--- config.mk ---
export PLATFORM = asap7
export DESIGN_NAME = berger_scrub_memory
export DESIGN_NICKNAME = d
export VERILOG_FILES = /design/src/rtl/berger_pkg.sv /design/src/rtl/berger_check.sv /design/src/rtl/berger_scrub_memory.sv
export SDC_FILE = /design/constraint.sdc
export NUM_CORES = 1
export LEC_CHECK = 0
export ABC_AREA = 1
export BUFFER_PORTS_ARGS = -buffer_cell BUFx2_ASAP7_75t_R
export CORE_ASPECT_RATIO = 0.7
export CORE_MARGIN = 0.5
export CORE_UTILIZATION = 60
export CORNER = TC
export CTS_BUF_LIST = BUFx16f_ASAP7_75t_R
export DETAILED_ROUTE_END_ITERATION = 6
export GPL_ROUTABILITY_DRIVEN = 1
export PLACE_DENSITY = 0.8
export REMOVE_ABC_BUFFERS = 1
export SYNTH_ARGS = -nofsm -noshare
export SYNTH_HDL_FRONTEND = slang
export SYNTH_SLANG_ARGS = --single-unit
--- constraint.sdc ---
# times in ps, capacitances in fF
create_clock -name clk -period 560 [get_ports clk]
set_input_delay 56 -clock clk [delete_from_list [all_inputs] [get_ports clk]]
set_output_delay 56 -clock clk [all_outputs]
set_load 5 [all_outputs]
--- src/rtl/berger_pkg.sv ---
// Shared definitions for the Berger-coded scrub memory.
// Contents: check-field width helper, zero-count function, scrub FSM state enum.
// Latency: n/a (package). Backpressure: n/a.
package berger_pkg;

    // Width of a Berger check field able to hold any zero count of data_w bits.
    function automatic int chk_width(input int data_w);
        return $clog2(data_w + 1);
    endfunction

    // Number of zero bits among the low w bits of d (supports words up to 64 bits).
    function automatic int unsigned zero_count(input logic [63:0] d, input int w);
        int unsigned cnt;
        cnt = 0;
        for (int i = 0; i < 64; i++) begin
            if (i < w && !d[i]) begin
                cnt = cnt + 1;
            end
        end
        return cnt;
    endfunction

    typedef enum logic [1:0] {
        SCRUB_IDLE  = 2'd0,
        SCRUB_READ  = 2'd1,
        SCRUB_CHECK = 2'd2,
        SCRUB_DONE  = 2'd3
    } scrub_state_e;

endpackage

--- src/rtl/berger_check.sv ---
// Berger codeword checker: splits {data, check} and flags a zero-count mismatch.
// Latency: combinational. Backpressure: none.
// Ports: code_i (codeword in), data_o (data field), mismatch_o (check != zeros(data)).
module berger_check
    import berger_pkg::*;
#(
    parameter int DATA_W = 8,
    parameter int CHK_W  = chk_width(DATA_W)
) (
    input  logic [DATA_W+CHK_W-1:0] code_i,
    output logic [DATA_W-1:0]       data_o,
    output logic                    mismatch_o
);

    logic [CHK_W-1:0] zeros;

    assign data_o     = code_i[DATA_W+CHK_W-1:CHK_W];
    assign zeros      = CHK_W'(zero_count(64'(data_o), DATA_W));
    assign mismatch_o = (code_i[CHK_W-1:0] != zeros);

endmodule

--- src/rtl/berger_scrub_memory.sv ---
// Berger-coded DEPTH x DATA_W memory with read-path fault injection, background scrubber
// and error logging. Latency: reads return 1 cycle after rd_en; sweep >= 2*DEPTH+1 cycles.
// Backpressure: none on user ports; user wr_en/rd_en stall the scrubber in READ.
// Ports: write (wr_*), read (rd_*), fault injection (fault_*), scrub control/status
// (scrub_*), error log (err_clear, err_count, err_flag, first_err_addr).
// Build option: define BERGER_FAULT_INJECT_EN to compile the read-path fault injector;
// without it the fault_* ports are ignored and stored codewords are read unaltered.
module berger_scrub_memory
    import berger_pkg::*;
#(
    parameter int DATA_W    = 8,
    parameter int ADDR_W    = 4,
    parameter int ERR_CNT_W = 8,
    localparam int CHK_W    = chk_width(DATA_W),
    localparam int CODE_W   = DATA_W + CHK_W
) (
    input  logic                 clk,
    input  logic                 rst,
    input  logic                 wr_en,
    input  logic [ADDR_W-1:0]    wr_addr,
    input  logic [DATA_W-1:0]    wr_data,
    input  logic                 rd_en,
    input  logic [ADDR_W-1:0]    rd_addr,
    output logic                 rd_valid,
    output logic [DATA_W-1:0]    rd_data,
    output logic                 rd_error,
    input  logic [CODE_W-1:0]    fault_mask,
    input  logic                 fault_enable,
    input  logic                 fault_zero_to_one,
    input  logic                 scrub_start,
    output logic                 scrub_busy,
    output logic                 scrub_done,
    input  logic                 err_clear,
    output logic [ERR_CNT_W-1:0] err_count,
    output logic                 err_flag,
    output logic [ADDR_W-1:0]    first_err_addr
);

    localparam int DEPTH = 2 ** ADDR_W;
    // All-zero data has DATA_W zero bits, so this is its valid encoding.
    localparam logic [CODE_W-1:0] RESET_WORD = {{DATA_W{1'b0}}, CHK_W'(DATA_W)};

    logic [CODE_W-1:0]    mem_q [DEPTH];
    logic [CHK_W-1:0]     wr_chk;

    // One read register is shared by user and scrub reads; the READ stall guarantees
    // they never collide.
    logic [CODE_W-1:0]    rd_code_q;
    logic                 rd_vld_q;
    logic [ADDR_W-1:0]    rd_addr_q;
    logic [CODE_W-1:0]    chk_code;
    logic [DATA_W-1:0]    chk_data;
    logic                 chk_mismatch;

    scrub_state_e         state_q;
    logic [ADDR_W-1:0]    scrub_addr_q;
    logic                 scrub_busy_q;
    logic                 scrub_done_q;
    logic                 user_acc;
    logic                 scrub_rd;

    logic [ERR_CNT_W-1:0] err_cnt_q, err_cnt_d;
    logic                 err_flag_q, err_flag_d;
    logic [ADDR_W-1:0]    first_err_q, first_err_d;
    logic                 user_err;
    logic                 scrub_err;
    logic [ADDR_W-1:0]    err_addr;

    assign wr_chk   = CHK_W'(zero_count(64'(wr_data), DATA_W));
    assign user_acc = wr_en | rd_en;
    assign scrub_rd = (state_q == SCRUB_READ) && !user_acc;

    // ---------------- storage ----------------
    always_ff @(posedge clk) begin
        if (!rst) begin
            for (int i = 0; i < DEPTH; i++) begin
                mem_q[i] <= RESET_WORD;
            end
        end else if (wr_en) begin
            mem_q[wr_addr] <= {wr_data, wr_chk};
        end
    end

    // ---------------- read register ----------------
    // Reads sample the array before a same-cycle write lands, so they return the old word.
    always_ff @(posedge clk) begin
        if (!rst) begin
            rd_code_q <= '0;
            rd_vld_q  <= 1'b0;
            rd_addr_q <= '0;
        end else begin
            rd_vld_q <= rd_en;
            if (rd_en) begin
                rd_code_q <= mem_q[rd_addr];
                rd_addr_q <= rd_addr;
            end else if (scrub_rd) begin
                rd_code_q <= mem_q[scrub_addr_q];
            end
        end
    end

    // ---------------- fault injection (read path only, storage untouched) ----------------
`ifdef BERGER_FAULT_INJECT_EN
    always_comb begin
        chk_code = rd_code_q;
        if (fault_enable) begin
            chk_code = fault_zero_to_one ? (rd_code_q | fault_mask) : (rd_code_q & ~fault_mask);
        end
    end
`else
    logic unused_fault;
    assign unused_fault = ^{fault_mask, fault_enable, fault_zero_to_one};
    assign chk_code     = rd_code_q;
`endif

    berger_check #(
        .DATA_W (DATA_W),
        .CHK_W  (CHK_W)
    ) u_check (
        .code_i     (chk_code),
        .data_o     (chk_data),
        .mismatch_o (chk_mismatch)
    );

    // The register also carries scrub words, so user-facing outputs are gated by rd_vld_q.
    assign rd_valid = rd_vld_q;
    assign rd_data  = rd_vld_q ? chk_data : '0;
    assign rd_error = rd_vld_q & chk_mismatch;

    // ---------------- scrub FSM ----------------
    always_ff @(posedge clk) begin
        if (!rst) begin
            state_q      <= SCRUB_IDLE;
            scrub_addr_q <= '0;
            scrub_busy_q <= 1'b0;
            scrub_done_q <= 1'b0;
        end else begin
            scrub_done_q <= 1'b0;
            case (state_q)
                SCRUB_IDLE: begin
                    if (scrub_start) begin
                        scrub_addr_q <= '0;
                        scrub_busy_q <= 1'b1;
                        state_q      <= SCRUB_READ;
                    end
                end
                SCRUB_READ: begin
                    if (!user_acc) begin
                        state_q <= SCRUB_CHECK;
                    end
                end
                SCRUB_CHECK: begin
                    if (scrub_addr_q == '1) begin
                        scrub_done_q <= 1'b1;
                        state_q      <= SCRUB_DONE;
                    end else begin
                        scrub_addr_q <= scrub_addr_q + 1'b1;
                        state_q      <= SCRUB_READ;
                    end
                end
                SCRUB_DONE: begin
                    scrub_busy_q <= 1'b0;
                    state_q      <= SCRUB_IDLE;
                end
                default: begin
                    scrub_busy_q <= 1'b0;
                    state_q      <= SCRUB_IDLE;
                end
            endcase
        end
    end

    assign scrub_busy = scrub_busy_q;
    assign scrub_done = scrub_done_q;

    // ---------------- error log ----------------
    // In CHECK the read register holds the scrub word (no user read preceded it).
    assign user_err  = rd_vld_q & chk_mismatch;
    assign scrub_err = (state_q == SCRUB_CHECK) & chk_mismatch;
    assign err_addr  = user_err ? rd_addr_q : scrub_addr_q;

    always_comb begin
        err_cnt_d   = err_cnt_q;
        err_flag_d  = err_flag_q;
        first_err_d = first_err_q;
        if (err_clear) begin
            err_cnt_d   = '0;
            err_flag_d  = 1'b0;
            first_err_d = '0;
        end else if (user_err || scrub_err) begin
            if (err_cnt_q != '1) begin
                err_cnt_d = err_cnt_q + ERR_CNT_W'(1);
            end
            err_flag_d = 1'b1;
            if (!err_flag_q) begin
                first_err_d = err_addr;
            end
        end
    end

    always_ff @(posedge clk) begin
        if (!rst) begin
            err_cnt_q   <= '0;
            err_flag_q  <= 1'b0;
            first_err_q <= '0;
        end else begin
            err_cnt_q   <= err_cnt_d;
            err_flag_q  <= err_flag_d;
            first_err_q <= first_err_d;
        end
    end

    assign err_count      = err_cnt_q;
    assign err_flag       = err_flag_q;
    assign first_err_addr = first_err_q;

endmodule

==> impl_results.md, run 1 <==
* Final min period at 550 ps
* Reg2Reg Depth at 18
* Initial DRC count at 432
* CTS sink count at 234
* H-Tree Depth at 1
* Lkg Pwr at 191 nW
* Gpl congestion at 0.593
* Slew Viols, Final at 0
* # DRC at 0
* Vias at 16000
* WL/cell at 2.94 um
* Final setup vio count at 0
* HP Start: rst
* Post-synth ARST share at 0%
* Dpl cell area at 197 sq um
* Critical path class: flip-flop to output port
* Crit path capture type: output port
* FP Rows at 56
* Die X at 22.8 um
* HPWL after DPL at 3.04 mm
* Nets at 1669
* Most frequent cells in the layout: AO21x1 (310), INVx1 (246), DFFHQNx1 (229)
* Worst r2r src: chk_code[4]$_SDFFE_PN0P_
* Final ANT Viol Nets at 0
* Switch Pwr at 0.331 mW
* Area Overhead vs Synth at 1.96%
* Clock Tree Root: BUFx16f
* Worst-Skew Late Latency at 70 ps
* First-pass GRT wire length at 7.61 mm
* Vias per Instance at 9.15
* Pwr dens at 5570 nW/um^2
* Switch share at 29.1%
* Most common cell after layout, fill and taps aside: AO21x1
* Clock share of power at 35.2%
* Final Cell Area at 204 sq um
* Internal cell power at 0.804 mW
* Syn Inst Count at 1697
* Critical Path AT at 494 ps
* Max Clk Rate at 1.82 GHz
* Clock Skews at 6.87 ps
* Status: complete, no violations
* Hold Fails Final Rpt at 0
* # IOs at 61
* Total grt overflow at 0
* Period utilization at 98.1%
* Synthesized flop and latch total at 234
* Hold Crit Depth at 2
* Slew @ Worst Pin at 240 ps
* Clock Path Buffers at 3
* Worst min-delay path category: input port to flip-flop
* Mapped cell area at 200 sq um
* Reg2Reg Setup Slack at 38 ps
* Worst vdd ir at 3.20 mV
* Die area at 371 sq um
* Count of cell types in the netlist at 36
* Reg power frac at 45.8%
* Die height at 16.3 um
* DR pass1 iterations at 4
* Cts hold-fix bufs at 0
* CTS tree: done
* Maxcap violations at 0
* Max FO, Critical Path at 6
* Comb pwr share at 18.9%
* Worst Hold End: chk_code[5]$_SDFFE_PN0P_
* ANT cells at 0
* YS warnings at 1
* Crit start category: flip-flop
* Clk slew on worst S/H paths at 17 ps
* Avg Inst Size Synth at 0.118 sq um
* Share of layout cells above drive strength 1 at 22.4%
* Critical R2R Capture: err_count[7]$_SDFFE_PP0P_
* Core area at 329 sq um
* Register area share after synthesis at 34.2%
* Largest net degree at the start of global routing at 101
* Vias in the first global route at 13700
* Worst path required time at 504 ps
* Smallest hold slack at 33.3 ps
* CTS buffer count at 14
* Main synth FF type: DFFHQNx1
* Starting Density at 60.7%
* WL final at 5.16 mm
* Port Buf Inserts at 46
* Rel. slew slack at 24.9%
* Total GRT Usage at 16.3%
## worst max path at each step
stage	start	endpoint	slack [ps]	depth (start not counted)
final	chk_code[4]$_SDFFE_PN0P_	rd_error	10	15
after CTS	chk_code[4]$_SDFFE_PN0P_	rd_error	0.5	15
after global routing	chk_code[4]$_SDFFE_PN0P_	rd_error	-4	15
after global placement	chk_code[6]$_SDFFE_PN0P_	rd_error	50	14
after floorplan	flip-flop	chk_code[5]$_SDFFE_PN0P_	-302	8
after detailed placement	chk_code[6]$_SDFFE_PN0P_	rd_error	42	14
## stage by stage
stage                     TNS, ps  power (mW)  worst slack [ps]  cells  utilization (%)
after global placement          0       0.739              50.1   1719             59.8
after floorplan             -3487       0.694              -302   1537                -
after detailed placement        0       0.741              42.0   1719             59.8
after CTS                       0        1.13             0.521   1747             61.8
final                           0        1.14              10.5   1752             61.9
after global routing        -4.20        1.15             -4.20   1752             61.9
## routing by layer
layer  vias to the layer above  share of wire (%)  global-route usage (%)  wire length [um]
M1                        5801                  -                       -                 -
M2                        8522                 32                    39.4              1630
M3                        1597                 47                    32.7              2410
M4                         110                 20                    5.68              1030
M5                           4                1.6                    1.68                81
M6                           0              0.039                       0                 2
M7                           -                  0                       0                 0
## layout make-up
class                   count  area (sq um)
clock buffers              17          5.45
multi-input cells        1049           108
well taps                 112          3.27
inverters                 254          11.3
repair buffers             79          6.72
fillers                  1733           125
flip-flops and latches    234          68.3
clock inverters             7         0.569
## kinds of logic (layout without fill, tap and decap cells)
group                    Yosys count  after routing  synth area share (%)
adder cells (fa/ha/maj)            1              1                 0.102
buffers and inverters            414            357                  11.8
flip-flops                       234            234                  34.2
AND/OR/NAND/NOR                  243            243                  11.8
XOR/XNOR                          16             16                  1.29
AO/OA/AOI/OAI                    789            789                  40.8
## synthesized netlist by cell type, types with 23 or more instances
cell | instances | share of area, %
AND2x2 | 44 | 1.9
AND3x1 | 23 | 1.0
AO21x1 | 310 | 14
AO32x1 | 176 | 10
AOI21x1 | 56 | 3.3
BUFx2 | 148 | 5.4
DFFHQNx1 | 234 | 34
INVx1 | 250 | 5.5
NAND2x1 | 57 | 2.5
NOR2x1 | 51 | 2.2
OA21x2 | 171 | 8.7
OAI21x1 | 42 | 2.5
OR3x1 | 35 | 1.5
## flip-flops by register name, summed over array words and instances (netlist names), named ones only
signal,flops
state_q,2
scrub_addr_q,4
scrub_busy,1
err_count,8
rd_addr_q,4
mem_q,192
first_err_addr,4
scrub_done,1
chk_code,12
rd_valid,1
err_flag,1
## power by group through the flow
stage / registers [mW] / logic, mW / clock network (mW)
2_1_floorplan: 0.537 / 0.157 / 0
3_3_place_gp: 0.537 / 0.202 / 0
3_5_place_dp: 0.537 / 0.204 / 0
4_1_cts: 0.521 / 0.207 / 0.398
5_1_grt: 0.520 / 0.221 / 0.411
6_report: 0.520 / 0.215 / 0.400
## critical path: stages, from the launching register on
cell and delay (ps):
DFFHQNx2 77, XOR2x1 41, XOR2x2 37, NOR2x2 21
NOR3x1 29, OAI21x1 36, NOR2x2 22, NOR2x1 19
INVx1 14, NOR2x1 14, AOI21x1 13, NOR2x1 19
NOR2x2 20, NAND2x2 18, AND2x2 23, BUFx6f 19
## timing repair
action / CTS / global route
resized for setup: 5 / 3
setup buffers: 4 / 5
cloned: 0 / 0
endpoints found under the setup margin: 1 / 1
pin swaps: 4 / 13
(Power assumes the default switching activity.)
==> run 2, diff against run 1 <==
- clock period: 560 -> 545 ps (I/O delays scaled with it)
==> impl_results.md, run 2 (same netlist as run 1, synthesis figures left out) <==
* Clock share of power at 35.2% (about the same)
* Top reg by flops: mem_q
* Largest net degree at the start of global routing at 94 (-6.9%)
* Pwr dens at 5670 nW/um^2 (+1.8%)
* Area Overhead vs Synth at 2.50%
* Crit path capture type: output port
* Internal cell power at 0.824 mW (+2.4%)
* DR pass1 iterations at 4 (unchanged)
* # DRC at 0 (unchanged)
* Vias in the first global route at 13900 (+1.8%)
* Clock Path Buffers at 3 (unchanged)
* Die area at 371 sq um (unchanged)
* Reg area at 68.3 sq um (about the same)
* Max FO, Critical Path at 5 (-1)
* CP Launch Point: chk_code[5]$_SDFFE_PN0P_
* Gpl congestion at 0.576 (-2.8%)
* Slew @ Worst Pin at 258 ps (+17.9 ps)
* Final Cell Area at 205 sq um (+0.52%)
* Core area at 329 sq um (unchanged)
* CTS buffer count at 14 (unchanged)
* Total GRT Usage at 16.6% (+0.31 points)
* Pre-CTS setup slack at 34.8 ps (-7.24 ps)
* Initial DRC count at 410 (-5.1%)
* Smallest hold slack at 27.9 ps (-5.40 ps)
* Worst vdd ir at 3.71 mV (+16%)
* H-Tree Depth at 1 (unchanged)
* Dpl cell area at 197 sq um (+0.31%)
* Status: complete, no violations
* Final ANT Viol Nets at 0 (unchanged)
* Area of the multi-input gates at 108 sq um (about the same)
* Most frequent cells in the layout: AO21x1 (310), INVx1 (245), DFFHQNx1 (230)
* Total power draw at 1.16 mW (+2.4%)
* Switch share at 29.1% (-0.044 points)
* Most common cell after layout, fill and taps aside: AO21x1
* Crit start category: flip-flop
* Largest register FFs at 192 (unchanged)
* M2 Routed Length at 1.69 mm (+3.5%)
* RSZ-0062 raised after global routing: true
* Switch Pwr at 0.338 mW (+2.2%)
* Worst path required time at 491 ps (-14 ps)
* Critical Path AT at 481 ps (-13 ps)
* ANT cells at 0 (unchanged)
* Placed Cells incl. Taps at 1726 (+0.41%)
* Crit path setup slack, layout at 9.80 ps (-0.687 ps)
* Worst-Skew Late Latency at 71 ps (about the same)
* CTS tree: done
* Vias at 16000 (-0.031%)
* Slew Viols, Final at 0 (unchanged)
* Port Buf Inserts at 46 (unchanged)
* Clk slew on worst S/H paths at 18 ps (about the same)
* Max Clk Rate at 1.87 GHz
* Comb pwr share at 18.9% (about the same)
* Layout Cells excl Fill at 1762 (+0.57%)
* HP Start: wr_data[0]
* Die height at 16.3 um (unchanged)
* HPWL after DPL at 3.12 mm (+2.6%)
* Wire length on M3 at 2.44 mm (+1.3%)
* Maxcap violations at 0 (unchanged)
* WL/cell at 2.97 um (+0.76%)
* Starting Density at 60.7% (unchanged)
* Critical path class: flip-flop to output port
* Clock Tree Root: BUFx16f
* DR WL M4 at 991 um (-3.6%)
* Share of layout cells above drive strength 1 at 22.8% (+0.41 points)
* Final min period at 535 ps
* Final setup vio count at 0 (unchanged)
* WL final at 5.23 mm (+1.3%)
* Worst r2r src: chk_code[5]$_SDFFE_PN0P_
* Reg power frac at 45.9% (about the same)
* Hold Fails Final Rpt at 0 (unchanged)
* Vias per Instance at 9.10 (-0.60%)
* Total grt overflow at 0 (unchanged)
* First-pass GRT wire length at 7.73 mm (+1.6%)
* Lkg Pwr at 193 nW (+0.99%)
* Nets at 1679 (+0.60%)
* Rel. slew slack at 19.3% (-5.6 points)
* CTS sink count at 234 (unchanged)
* FP Rows at 56 (unchanged)
* # IOs at 61 (unchanged)
* Worst min-delay path category: input port to flip-flop
* Clock Skews at 7.93 ps (+1.06 ps)
* Fill cells at 1726 (-0.40%)
* Die X at 22.8 um (unchanged)
* Period utilization at 98.2%
==> run 2: cell count changes in the layout (fill, tap and decap cells not counted) <==
cell and delta:
BUFx10 -1, BUFx3 +7, BUFx6f +4, CKINVDCx5p33 +1, DFFHQNx1 +1, DFFHQNx2 -1
INVx1 -1, INVx2 +2, INVx3 +1, INVx5 -2, INVx6 -1, NAND2x1 +1
NAND2x2 -1
==> run 2: layer usage <==
metal	track usage, %	share of wire (%)
M2	40.2	32
M3	33.2	47
M4	5.65	19
M5	1.94	1.9
M6	0	0
M7	0	0
==> run 2: final timing paths <==
check / endpoint / slack (ps) / cells past startpoint
worst max-delay path: rd_error / 10 / 15
worst min-delay path: mem_q[12][4]$_SDFFCE_PN0P_ / 28 / 2
worst max register to register: err_count[7]$_SDFFE_PP0P_ / 30 / 18
worst min register to register: mem_q[3][2]$_SDFFCE_PN0P_ / 56 / 1
==> run 2: final cells by class <==
type | count | share of cell area (%)
inverters | 254 | 5.52
well taps | 112 | 1.59
clock inverters | 7 | 0.356
multi-input cells | 1049 | 52.8
flip-flops and latches | 234 | 33.3
repair buffers | 89 | 3.77
clock buffers | 17 | 2.66
==> run 2: repair_timing <==
| action | CTS | global route |
|---|---|---|
| resized for setup | 2 | 3 |
| setup buffers | 7 | 5 |
| pin swaps | 14 | 13 |
| endpoints found under the setup margin | 1 | 1 |
| hold buffers | 0 | 0 |
==> run 2: through the flow <==
step	setup TNS, ps	util, %
after floorplan	-3667	-
after global placement	0	60.0
after detailed placement	0	60.0
after CTS	0	62.1
after global routing	-6.08	62.2
final	0	62.2
==> run 2: worst max-delay path: stages, from the launching register on <==
cell	delay (ps)
DFFHQNx2	71
BUFx6f	24
XNOR2x2	34
NOR2x1	12
OAI21x1	23
NAND3x1	40
AOI21x1	26
OAI21x1	28
OAI21x1	27
AOI21x1	24
INVx2	12
NAND3x1	14
AOI21x1	16
NAND2x1	17
AND2x2	24
BUFx6f	19
==> run 2: power by group through the flow <==
stage / registers, mW / clock network, mW / logic, mW
6_report: 0.533 / 0.409 / 0.220
5_1_grt: 0.533 / 0.421 / 0.226
4_1_cts: 0.535 / 0.407 / 0.216
3_5_place_dp: 0.552 / 0 / 0.211
3_3_place_gp: 0.551 / 0 / 0.209
2_1_floorplan: 0.552 / 0 / 0.161
